===== src/rtl/shift_sub_divider.sv =====
// shift_sub_divider: sequential restoring divider, one quotient bit per clock
// by shift-and-subtract, with a start/done handshake.
// Optional feature: define DIVIDER_SIGNED_EN for two's-complement operands
// (truncation toward zero, same latency). Undefined: unsigned only.
module shift_sub_divider #(
    parameter int unsigned NBits = 8
) (
    input  logic             clk,
    input  logic             rst,
    input  logic             start,
    input  logic [NBits-1:0] dividend,
    input  logic [NBits-1:0] divisor,
    output logic             busy,
    output logic             done,
    output logic [NBits-1:0] quotient,
    output logic [NBits-1:0] remainder,
    output logic             div_by_zero
);

    localparam int unsigned    CNT_W     = (NBits > 1) ? $clog2(NBits) : 1;
    localparam logic [CNT_W-1:0] LAST_ITER = CNT_W'(NBits - 1);

    typedef enum logic [1:0] {IDLE, RUN, FIN} state_t;

    state_t           state_q, state_d;
    // Partial remainder. The top bit of the NBits+1 accumulator is always 0
    // between iterations (remainder < divisor), so only NBits are stored.
    logic [NBits-1:0] r_q, r_d;
    logic [NBits-1:0] q_q, q_d;
    logic [NBits-1:0] d_q, d_d;
    logic [CNT_W-1:0] cnt_q, cnt_d;
    logic             busy_d, done_d, dbz_d;
    logic [NBits-1:0] quot_d, rem_d;
    logic [NBits:0]   t, diff;
`ifdef DIVIDER_SIGNED_EN
    logic             sign_a_q, sign_a_d;
    logic             sign_b_q, sign_b_d;
`endif

    // State, datapath and output registers
    always_ff @(posedge clk) begin
        if (!rst) begin
            state_q     <= IDLE;
            r_q         <= '0;
            q_q         <= '0;
            d_q         <= '0;
            cnt_q       <= '0;
            busy        <= 1'b0;
            done        <= 1'b0;
            quotient    <= '0;
            remainder   <= '0;
            div_by_zero <= 1'b0;
`ifdef DIVIDER_SIGNED_EN
            sign_a_q    <= 1'b0;
            sign_b_q    <= 1'b0;
`endif
        end else begin
            state_q     <= state_d;
            r_q         <= r_d;
            q_q         <= q_d;
            d_q         <= d_d;
            cnt_q       <= cnt_d;
            busy        <= busy_d;
            done        <= done_d;
            quotient    <= quot_d;
            remainder   <= rem_d;
            div_by_zero <= dbz_d;
`ifdef DIVIDER_SIGNED_EN
            sign_a_q    <= sign_a_d;
            sign_b_q    <= sign_b_d;
`endif
        end
    end

    // Next-state, datapath and output logic
    always_comb begin
        state_d = state_q;
        r_d     = r_q;
        q_d     = q_q;
        d_d     = d_q;
        cnt_d   = cnt_q;
        busy_d  = busy;
        done_d  = 1'b0;
        quot_d  = quotient;
        rem_d   = remainder;
        dbz_d   = div_by_zero;
`ifdef DIVIDER_SIGNED_EN
        sign_a_d = sign_a_q;
        sign_b_d = sign_b_q;
`endif
        t    = {r_q, q_q[NBits-1]};
        diff = t - {1'b0, d_q};

        case (state_q)
            IDLE: begin
                if (start) begin
                    r_d    = '0;
                    cnt_d  = '0;
                    busy_d = 1'b1;
                    dbz_d  = 1'b0;
`ifdef DIVIDER_SIGNED_EN
                    sign_a_d = dividend[NBits-1];
                    sign_b_d = divisor[NBits-1];
                    q_d      = dividend[NBits-1] ? -dividend : dividend;
                    d_d      = divisor[NBits-1] ? -divisor : divisor;
`else
                    q_d = dividend;
                    d_d = divisor;
`endif
                    state_d = (divisor == '0) ? FIN : RUN;
                end
            end

            RUN: begin
                if (!diff[NBits]) begin
                    r_d = diff[NBits-1:0];
                    q_d = {q_q[NBits-2:0], 1'b1};
                end else begin
                    r_d = t[NBits-1:0];
                    q_d = {q_q[NBits-2:0], 1'b0};
                end
                if (cnt_q == LAST_ITER) begin
                    state_d = FIN;
                end else begin
                    cnt_d = cnt_q + 1'b1;
                end
            end

            FIN: begin
                done_d  = 1'b1;
                busy_d  = 1'b0;
                state_d = IDLE;
                if (d_q == '0) begin
                    // Q still holds the (absolute) dividend: no iterations ran
                    quot_d = '1;
                    dbz_d  = 1'b1;
`ifdef DIVIDER_SIGNED_EN
                    rem_d  = sign_a_q ? -q_q : q_q;
`else
                    rem_d  = q_q;
`endif
                end else begin
`ifdef DIVIDER_SIGNED_EN
                    quot_d = (sign_a_q ^ sign_b_q) ? -q_q : q_q;
                    rem_d  = sign_a_q ? -r_q : r_q;
`else
                    quot_d = q_q;
                    rem_d  = r_q;
`endif
                end
            end

            default: state_d = IDLE;
        endcase
    end

endmodule


===== config.mk =====
export PLATFORM = ihp-sg13g2
export DESIGN_NAME = shift_sub_divider
export DESIGN_NICKNAME = d
export VERILOG_FILES = /design/src/rtl/shift_sub_divider.sv
export SDC_FILE = /design/constraint.sdc
export NUM_CORES = 1
export LEC_CHECK = 0
export ABC_AREA = 0
export BUFFER_PORTS_ARGS = -buffer_cell sg13g2_buf_2
export CORE_UTILIZATION = 25
export DETAILED_ROUTE_END_ITERATION = 7
export PLACE_DENSITY_LB_ADDON = 0.12
export SYNTH_ARGS = -nofsm -noshare
export SYNTH_HDL_FRONTEND = slang
export SYNTH_SLANG_ARGS = --single-unit

===== constraint.sdc =====
create_clock -name clk -period 1.6 [get_ports clk]
set_input_delay 0.32 -clock clk [delete_from_list [all_inputs] [get_ports clk]]
set_output_delay 0.32 -clock clk [all_outputs]
set_load 0.01 [all_outputs]

==> impl_results.md, run 1 <==
- Clk_skew: 0.00235 ns
- CTS sink cnt: 48
- First-iteration detailed-routing DRC count: 77
- Core Area: 0.0189 mm2
- # port buffers: 37
- Worst Hold Margin: 0.308 ns
- DR WL/cell: 22.6 um
- Worst-path cell chain: nor2b_2, a221oi_1, buf_2, o21ai_1, and4_2, and2_1, xor2_1, a21o_1, a221oi_1, o21ai_1
- CP arrival: 1.57 ns
- Outcome: completed
- Synth Instances: 337
- Post-DRT Antenna Nets: 0
- Pins over their fanout limit: 0
- Vias in the first global route: 2560
- Placement Setup Slack: 0.00894 ns
- HP Class: flop to flop
- Critical path depth: 10
- Final setup viols: 0
- Post-route cell area: 0.00603 mm2
- Non-filler instance count after layout: 455
- # diodes: 0
- Largest net degree at the start of global routing: 9
- Initial Utilization: 25.8%
- Data required time of the worst path: 1.64 ns
- Register-to-Register Setup Slack: 0.07 ns
- Final Core Density: 31.8%
- Final period utilization: 95.6%
- RePlAce Congestion: 0.481
- Synthesis-to-finish area growth: 23.2%
- Worst path max stage delay: 0.22 ns
- Placed Cells: 442
- Clock tree buffer depth: 2
- CP max stage cell: and4_2
- IO Count: 38
- Max-slew headroom: 82.4%
- Routed Wire Length: 10300 um
- Worst-Margin Slew: 0.441 ns
- Setup crit end: r_q[6]$_SDFFE_PN0P_
- Sequential area share after synthesis: 48.0%
- Initial antenna violation count: 0
- Worst vdd rail ir drop: 7090 uV
- CP endpoint kind: flop
- Reg-to-reg endpoint: r_q[6]$_SDFFE_PN0P_
- R2R depth: 10
- Max_cap viols: 0
- Worst reg2reg path startpoint: d_q[0]$_SDFFE_PN0P_
- Endpoints failing hold: 0
- PD cells: 479 mW/mm2
- Synthesized area per cell: 14.5 um2
- Nets: 476
- Tapcells: 0
- TritonCTS buffer count: 9
- Syn Std Cell Area: 0.00490 mm2
- Maximum fanout along the worst path: 5
- Die Ht: 175 um
- Rows: 36
- Fraction of final layout cells sized beyond drive strength 1: 14.3%
- Crit start category: flop
- Gr ovfl total: 0
- RSZ-0062 raised after global routing: yes
- Lkg Pwr: 818 nW
- CTS Hold Bufs: 0
- Die width: 175 um
- Worst path bufs/invs: 1
- Fin. max-slew vios: 0
- Placed Area: 0.00577 mm2
- Syn. warnings: 1
- Final Critical Period: 1.53 ns
- CTS root buf: buf_8
- Register bit count reported by yosys: 48
- Highest Clock Rate: 0.654 GHz
- Clk slew on worst S/H paths: 0.03 ns
- Synth unique cells: 28
- Remaining DRCs: 0
- Worst skew pair latency: 0.17 ns
- CTS tree: built
- TritonRoute pass-1 iters: 6
- Die area: 0.0306 mm2
- GRT Util Overall: 4.76%
- Drt via density: 5.36
- CP top delay family: compound AO/OA/AOI/OAI gates
- WS Path Type: flop to flop
- Setup ws final: 0.0703 ns
- First-pass GRT wire length: 16400 um
- Vias after detailed routing: 2437
- CP startpoint: d_q[0]$_SDFFE_PN0P_
- H-tree depth: 3
- Final HPWL DP: 8330 um
worst register-to-register path: stages (launching register included):
cell      delay, ns
dfrbpq_1       0.18
nor2b_2        0.12
a221oi_1       0.08
buf_2          0.11
o21ai_1        0.10
and4_2         0.22
and2_1         0.12
xor2_1         0.16
a21o_1         0.14
a221oi_1       0.07
o21ai_1        0.10
registers in the layout, summed over array words and instances (netlist names):
register     flops
busy             1
cnt_q            3
d_q              8
div_by_zero      1
done             1
q_q              8
quotient         8
r_q              8
remainder        8
state_q          2
cells by family (layout without fill, tap and decap cells):
logic type	after synthesis	in the layout	synth area share (%)
XOR/XNOR	14	14	4.15
AO/OA/AOI/OAI	84	84	16.2
AND/OR/NAND/NOR	160	160	27.3
flip-flops	48	48	48.0
other	1	48	0.148
buffers and inverters	30	101	4.11
final cells by class:
type,count,area [um2]
sequential,48,2360
fill,1320,12900
timing repair buffer,79,706
multi-input combinational,258,2340
clock buffer,9,212
inverter,13,70.8
tie,48,348
cell usage after synthesis:
library cell   n  area, um2
nand2b_1       7       63.5
xnor2_1       11        160
dfrbpq_1      48       2350
and4_1         3       43.5
nor2b_2        1       12.7
a21o_1         2       25.4
and3_1         1       12.7
buf_1         16        116
inv_1         13       70.8
nand2_1       63        457
xor2_1         3       43.5
buf_4          1       14.5
a22oi_1        5       54.2
nand3_1       10       90.7
and2_1         7       63.5
a221oi_1       3       43.5
nor2_1        35        254
a21oi_1       36        327
o21ai_1       38        345
and4_2         1       16.3
nor2_2         6       65.3
or4_1          1       14.5
nor3_1        10       90.7
nand3b_1       1       12.7
nor2b_1        8       72.6
nor4_1         5       54.4
tiehi          1       7.26
or3_1          1       12.7
stage by stage:
stage | power [mW] | setup TNS, ns
3_3_place_gp | 2.19 | 0
2_1_floorplan | 2.04 | 0
6_report | 2.89 | 0
3_5_place_dp | 2.19 | 0
4_1_cts | 2.92 | 0
5_1_grt | 3.04 | -0.173
where the power goes:
part | switching, mW | internal (mW)
clock network | 0.296 | 0.413
registers | 0.0404 | 1.71
logic | 0.248 | 0.181
total | 0.584 | 2.30
repair_timing:
item	4_1_cts	5_1_grt
resized for setup	1	4
endpoints found under the setup margin	1	9
pin swaps	0	16
endpoints found under the hold margin	0	0
setup buffers	0	4
worst min-delay path by stage:
stage                        startpoint                        to  cells after the start
2_1_floorplan       d_q[0]$_SDFFE_PN0P_       d_q[0]$_SDFFE_PN0P_                      2
3_3_place_gp          busy$_SDFFE_PN0P_         busy$_SDFFE_PN0P_                      2
3_5_place_dp   div_by_zero$_SDFFE_PN0P_  div_by_zero$_SDFFE_PN0P_                      2
4_1_cts        div_by_zero$_SDFFE_PN0P_  div_by_zero$_SDFFE_PN0P_                      2
5_1_grt                      divisor[2]       d_q[2]$_SDFFE_PN0P_                      3
6_report       div_by_zero$_SDFFE_PN0P_  div_by_zero$_SDFFE_PN0P_                      2
routing by layer:
layer	wire [um]	vias up	global-route usage (%)
Metal3	4620	12	7.63
Metal2	5630	1059	11.9
Metal1	-	1366	-
Metal5	0	-	0
Metal4	57	0	0
layout by cell type, fill, tap and decap left out, types with 7 or more instances in the layout:
cell,synthesis,routed
nand2b_1,7,7
nor3_1,10,10
and2_1,7,7
nand3_1,10,10
buf_8,0,10
nor2b_1,8,7
inv_1,13,13
tiehi,1,48
buf_2,0,43
nor2_1,35,35
buf_1,16,34
dfrbpq_1,48,46
a21oi_1,36,36
xnor2_1,11,11
nand2_1,63,63
o21ai_1,38,38
Power figures use the tool's default switching activity.
==> run 2, diff against run 1 <==
- CTS_BUF_LIST: default -> sg13g2_buf_8
- PLACE_DENSITY: default -> 0.43
- PLACE_DENSITY_LB_ADDON: 0.12 -> default
==> impl_results.md, run 2 (same netlist as run 1, synthesis figures left out) <==
- Outcome: completed (unchanged)
- Clk_skew: 0.00276 ns (was 0.00235 ns)
- RePlAce Congestion: 0.481 (about the same)
- Initial antenna violation count: 0 (unchanged)
- Die Ht: 175 um (unchanged)
- Worst-Margin Slew: 0.413 ns (was 0.441 ns)
- Worst vdd rail ir drop: 5210 uV (was 7090 uV)
- # diodes: 0 (unchanged)
- Final HPWL DP: 8200 um (was 8330 um)
- CTS root buf: buf_8 (unchanged)
- Tapcells: 0 (unchanged)
- Maximum fanout along the worst path: 5 (unchanged)
- Most frequent cells in the layout: nand2_1 (63), tiehi (48), dfrbpq_1 (47), buf_2 (40), o21ai_1 (38) (was nand2_1 (63), tiehi (48), dfrbpq_1 (46), buf_2 (43), o21ai_1 (38))
- Total power: 2.89 mW (about the same)
- Commonest non-fill, non-tap cell in the layout: nand2_1 (unchanged)
- WS Path Type: flop to flop (unchanged)
- Fin. max-slew vios: 0 (unchanged)
- GRT Util Overall: 4.61% (was 4.76%)
- Worst skew pair latency: 0.17 ns (about the same)
- Vias in the first global route: 2524 (was 2560)
- CTS sink cnt: 48 (unchanged)
- Top routing layer in use: Metal4 (unchanged)
- CP arrival: 1.56 ns (was 1.57 ns)
- Worst path max stage delay: 0.22 ns (about the same)
- Largest net degree at the start of global routing: 9 (unchanged)
- Worst-path cell chain: nor2b_2, a221oi_1, buf_2, o21ai_1, and4_2, and2_1, xor2_1, a21o_1, a221oi_1, o21ai_1 (unchanged)
- Rows: 36 (unchanged)
- TritonCTS buffer count: 9 (unchanged)
- Critical path depth: 10 (unchanged)
- Crit start category: flop (unchanged)
- Gr ovfl total: 0 (unchanged)
- Post-route cell area: 0.00596 mm2 (was 0.00603 mm2)
- First-pass GRT wire length: 15900 um (was 16400 um)
- Synthesis-to-finish area growth: 21.8% (was 23.2%)
- Placed Area: 0.00571 mm2 (was 0.00577 mm2)
- First-iteration detailed-routing DRC count: 75 (was 77)
- HP Class: flop to flop (unchanged)
- CP max stage cell: and4_2 (unchanged)
- Placed Cells: 440 (was 442)
- Max_cap viols: 0 (unchanged)
- Nets: 473 (was 476)
- CTS Hold Bufs: 0 (unchanged)
- Max-slew headroom: 83.5% (was 82.4%)
- CP top delay family: compound AO/OA/AOI/OAI gates (unchanged)
- Vias after detailed routing: 2424 (was 2437)
- Routed Metal4 length: 27 um (was 57 um)
- Fraction of final layout cells sized beyond drive strength 1: 13.3% (was 14.3%)
- DR WL Metal3: 4610 um (was 4620 um)
- Non-filler instance count after layout: 452 (was 455)
- Pins over their fanout limit: 0 (unchanged)
- Die area: 0.0306 mm2 (unchanged)
- Routed length on Metal2: 5500 um (was 5630 um)
- Fill count: 1314 (was 1320)
- Endpoints failing hold: 0 (unchanged)
- Remaining DRCs: 0 (unchanged)
- RSZ-0062 raised after global routing: yes (unchanged)
- CTS tree: built (unchanged)
- Worst path bufs/invs: 1 (unchanged)
- Lkg Pwr: 822 nW (was 818 nW)
- Data required time of the worst path: 1.64 ns (about the same)
- Highest Clock Rate: 0.658 GHz (was 0.654 GHz)
- PD cells: 485 mW/mm2 (was 479 mW/mm2)
- Clk slew on worst S/H paths: 0.03 ns (about the same)
- WHS Path Cells: 2 (unchanged)
- Setup_tns: 0 ns (unchanged)
- Final setup viols: 0 (unchanged)
- Core Area: 0.0189 mm2 (unchanged)
- Final Critical Period: 1.52 ns (was 1.53 ns)
- TritonRoute pass-1 iters: 4 (was 6)
- H-tree depth: 3 (unchanged)
- Routed Wire Length: 10100 um (was 10300 um)
- Die width: 175 um (unchanged)
- Post-DRT Antenna Nets: 0 (unchanged)
- # port buffers: 37 (unchanged)
- R2R depth: 10 (unchanged)
- Final period utilization: 95.0% (was 95.6%)
- IO Count: 38 (unchanged)
- Drt via density: 5.36 (about the same)
- Clock tree buffer depth: 2 (unchanged)
- DR WL/cell: 22.4 um (was 22.6 um)
- CP endpoint kind: flop (unchanged)
- Initial Utilization: 25.8% (unchanged)
run 2: metal layers:
| metal | GRT usage (%) | up-vias |
|---|---|---|
| Metal1 | - | 1366 |
| Metal2 | 11.2 | 1052 |
| Metal5 | 0 | - |
| Metal3 | 7.63 | 6 |
| Metal4 | 0 | 0 |
run 2: timing repair:
| item | in CTS | in global routing |
|---|---|---|
| setup buffers | 0 | 3 |
| gates resized for setup | 0 | 4 |
| setup endpoints to repair | 0 | 9 |
run 2: final cells by class:
class / count / area, um2 / area share [%]
sequential: 48 / 2350 / 39.5
inverter: 13 / 70.8 / 1.19
timing repair buffer: 76 / 640 / 10.7
clock buffer: 9 / 212 / 3.56
tie: 48 / 348 / 5.84
multi-input combinational: 258 / 2340 / 39.2
run 2: tightest hold or removal path, cell delays in order (launching register included):
cell and delay [ns]:
dfrbpq_1 0.17, nor2_1 0.06, nor3_1 0.04
run 2: final timing paths:
check / startpoint / endpoint / slack, ns
max reg2reg: d_q[0]$_SDFFE_PN0P_ / r_q[6]$_SDFFE_PN0P_ / 0.08
max: d_q[0]$_SDFFE_PN0P_ / r_q[6]$_SDFFE_PN0P_ / 0.08
min: busy$_SDFFE_PN0P_ / busy$_SDFFE_PN0P_ / 0.31
min reg2reg: busy$_SDFFE_PN0P_ / busy$_SDFFE_PN0P_ / 0.31
run 2: report_power, final:
group / internal (mW) / total (mW) / switching (mW)
Combinational: 0.176 / 0.422 / 0.246
Clock: 0.414 / 0.717 / 0.303
Sequential: 1.71 / 1.75 / 0.0415
run 2: through the flow:
step           worst slack [ns]  hold WS, ns  utilization [%]
2_1_floorplan             0.103        0.297                -
3_3_place_gp             0.0857        0.306             30.2
3_5_place_dp             0.0295        0.301             30.2
4_1_cts                  0.0170        0.309             31.3
5_1_grt                 -0.0737        0.316             31.5
6_report                 0.0801        0.306             31.5
==> run 3, diff against run 2 <==
- CELL_PAD_IN_SITES_DETAIL_PLACEMENT: default -> 0
- CELL_PAD_IN_SITES_GLOBAL_PLACEMENT: default -> 2
- PLACE_DENSITY: 0.43 -> 0.6
==> impl_results.md, run 3 (same netlist as run 1, synthesis figures left out) <==
- Final Critical Period: 1.56 ns (was 1.52 ns)
- Clock tree buffer depth: 2 (unchanged)
- Register-to-Register Setup Slack: 0.04 ns (was 0.08 ns)
- Final HPWL DP: 8510 um (was 8200 um)
- Max-slew headroom: 88.3% (was 83.5%)
- Clock power frac: 24.9% (was 24.8%)
- R2R depth: 11 (was 10)
- Gr ovfl total: 0 (unchanged)
- Worst path bufs/invs: 2 (was 1)
- Critical path depth: 11 (was 10)
- Drt via density: 5.32 (was 5.36)
- Clk slew on worst S/H paths: 0.03 ns (about the same)
- Final period utilization: 97.5% (was 95.0%)
- Internal power: 2.29 mW (was 2.30 mW)
- TritonCTS buffer count: 9 (unchanged)
- DR WL/cell: 23.5 um (was 22.4 um)
- Most frequent cells in the layout: nand2_1 (63), tiehi (48), dfrbpq_1 (47), o21ai_1 (38), buf_2 (38) (was nand2_1 (63), tiehi (48), dfrbpq_1 (47), buf_2 (40), o21ai_1 (38))
- # diodes: 0 (unchanged)
- Maximum fanout along the worst path: 7 (was 5)
- Outcome: completed (unchanged)
- Worst-Margin Slew: 0.292 ns (was 0.413 ns)
- Commonest non-fill, non-tap cell in the layout: nand2_1 (unchanged)
- PD cells: 486 mW/mm2 (was 485 mW/mm2)
- Fraction of final layout cells sized beyond drive strength 1: 13.2% (was 13.3%)
- Nets: 469 (was 473)
- H-tree depth: 3 (unchanged)
- Worst Hold Margin: 0.314 ns (was 0.306 ns)
- RePlAce Congestion: 0.468 (was 0.481)
- TritonRoute pass-1 iters: 4 (unchanged)
- Data required time of the worst path: 1.64 ns (about the same)
- Worst path max stage delay: 0.22 ns (about the same)
- Tapcells: 0 (unchanged)
- Fin. max-slew vios: 0 (unchanged)
- Highest Clock Rate: 0.641 GHz (was 0.658 GHz)
- CTS root buf: buf_8 (unchanged)
- GRT Util Overall: 4.87% (was 4.61%)
- Max_cap viols: 0 (unchanged)
- Largest net degree at the start of global routing: 9 (unchanged)
- Lkg Pwr: 824 nW (was 822 nW)
- CTS tree: built (unchanged)
- CP endpoint kind: flop (unchanged)
- Placed Cells: 438 (was 440)
- Die Ht: 175 um (unchanged)
- CP startpoint: d_q[0]$_SDFFE_PN0P_ (unchanged)
- Core Area: 0.0189 mm2 (unchanged)
- IO Count: 38 (unchanged)
- CP max stage cell: and4_2 (unchanged)
- # port buffers: 37 (unchanged)
- Gate power share: 14.3% (was 14.6%)
- Initial Utilization: 25.8% (unchanged)
- HP Class: flop to flop (unchanged)
- Die width: 175 um (unchanged)
- Die area: 0.0306 mm2 (unchanged)
- Fill count: 1325 (was 1314)
- Worst skew pair latency: 0.17 ns (about the same)
- Endpoints failing hold: 0 (unchanged)
- WS Path Type: flop to flop (unchanged)
- Sequential share of power: 60.8% (was 60.6%)
- Routed Wire Length: 10500 um (was 10100 um)
- Remaining DRCs: 0 (unchanged)
- Final Core Density: 31.3% (was 31.5%)
- Clk_skew: 0.00213 ns (was 0.00276 ns)
- Non-filler instance count after layout: 448 (was 452)
- Reg-to-reg endpoint: r_q[1]$_SDFFE_PN0P_ (was r_q[6]$_SDFFE_PN0P_)
- Synthesis-to-finish area growth: 21.0% (was 21.8%)
- CP top delay family: simple AND/OR/NAND/NOR gates (was compound AO/OA/AOI/OAI gates)
- CTS Hold Bufs: 0 (unchanged)
- Worst reg2reg path startpoint: d_q[0]$_SDFFE_PN0P_ (unchanged)
- First-pass GRT wire length: 16700 um (was 15900 um)
- Initial antenna violation count: 0 (unchanged)
- Vias after detailed routing: 2384 (was 2424)
- Worst-path cell chain: nor2b_2, a221oi_1, buf_2, o21ai_1, and4_2, a22oi_1, or4_1, buf_4, nor2_2, xnor2_1, o21ai_1 (was nor2b_2, a221oi_1, buf_2, o21ai_1, and4_2, and2_1, xor2_1, a21o_1, a221oi_1, o21ai_1)
- Most Frequent Cell on Critical Path: o21ai_1
- CP arrival: 1.60 ns (was 1.56 ns)
- RSZ-0062 raised after global routing: yes (unchanged)
- Setup crit end: r_q[1]$_SDFFE_PN0P_ (was r_q[6]$_SDFFE_PN0P_)
- Post-DRT Antenna Nets: 0 (unchanged)
- Switching power: 585 uW (was 590 uW)
- First-iteration detailed-routing DRC count: 72 (was 75)
- Worst vdd rail ir drop: 7760 uV (was 5210 uV)
- Switching Fraction: 20.3% (was 20.4%)
- Crit start category: flop (unchanged)
- Rows: 36 (unchanged)
- Vias in the first global route: 2597 (was 2524)
- CTS sink cnt: 48 (unchanged)
- Pins over their fanout limit: 0 (unchanged)
- Final setup viols: 0 (unchanged)
-- run 3: cell count changes in the layout (fill, tap and decap cells not counted), sizes merged --
| cell | before | now |
|---|---|---|
| buf | 85 | 81 |
-- run 3: through the flow --
step / power (mW) / area (um2) / worst slack (ns) / setup TNS [ns]
2_1_floorplan: 2.04 / 5240 / 0.103 / 0
3_3_place_gp: 2.18 / 5700 / 0.0621 / 0
3_5_place_dp: 2.18 / 5700 / 0.0162 / 0
4_1_cts: 2.92 / 5910 / 0.00131 / 0
5_1_grt: 3.02 / 5920 / -0.102 / -0.710
6_report: 2.88 / 5920 / 0.0404 / 0
-- run 3: worst min path at each step --
stage / startpoint / end / slack [ns] / cells past startpoint
finish: div_by_zero$_SDFFE_PN0P_ / div_by_zero$_SDFFE_PN0P_ / 0.31 / 2
global route: divisor[5] / d_q[5]$_SDFFE_PN0P_ / 0.32 / 3
CTS: divisor[1] / d_q[1]$_SDFFE_PN0P_ / 0.31 / 3
detailed placement: busy$_SDFFE_PN0P_ / busy$_SDFFE_PN0P_ / 0.31 / 2
global placement: busy$_SDFFE_PN0P_ / busy$_SDFFE_PN0P_ / 0.30 / 2
floorplan: d_q[0]$_SDFFE_PN0P_ / d_q[0]$_SDFFE_PN0P_ / 0.30 / 2
-- run 3: what timing repair did --
action / 4_1_cts / 5_1_grt
setup endpoints to repair: 0 / 9
setup buffers: 0 / 1
gates resized for setup: 0 / 4
-- run 3: metal layers --
layer	wire (um)	GRT usage, %	share of wire [%]	up-vias
Metal1	-	-	-	1353
Metal2	5710	11.8	54	1014
Metal5	0	0	0	-
Metal4	76	0	0.72	0
Metal3	4750	8.07	45	17
-- run 3: worst min-delay path, delay by kind of cell (launching register included) --
kind,cells,cell delay (ns)
AND/OR/NAND/NOR,1,0.04
flip-flops,1,0.18
AO/OA/AOI/OAI,1,0.07
-- run 3: area by class of cell --
cell class,count,area (um2),share of cell area [%]
flip-flops and latches,48,2350,39.7
multi-input cells,258,2340,39.5
repair buffers,72,599,10.1
tie cells,48,348,5.88
clock buffers,9,212,3.58
inverters,13,70.8,1.19
-- run 3: power groups by stage --
stage | Sequential [mW] | Combinational [mW] | Clock, mW
final | 1.75 | 0.411 | 0.716
after detailed placement | 1.77 | 0.413 | 0
after CTS | 1.75 | 0.415 | 0.752
after global placement | 1.77 | 0.414 | 0
after global routing | 1.76 | 0.470 | 0.797
after floorplan | 1.76 | 0.285 | 0
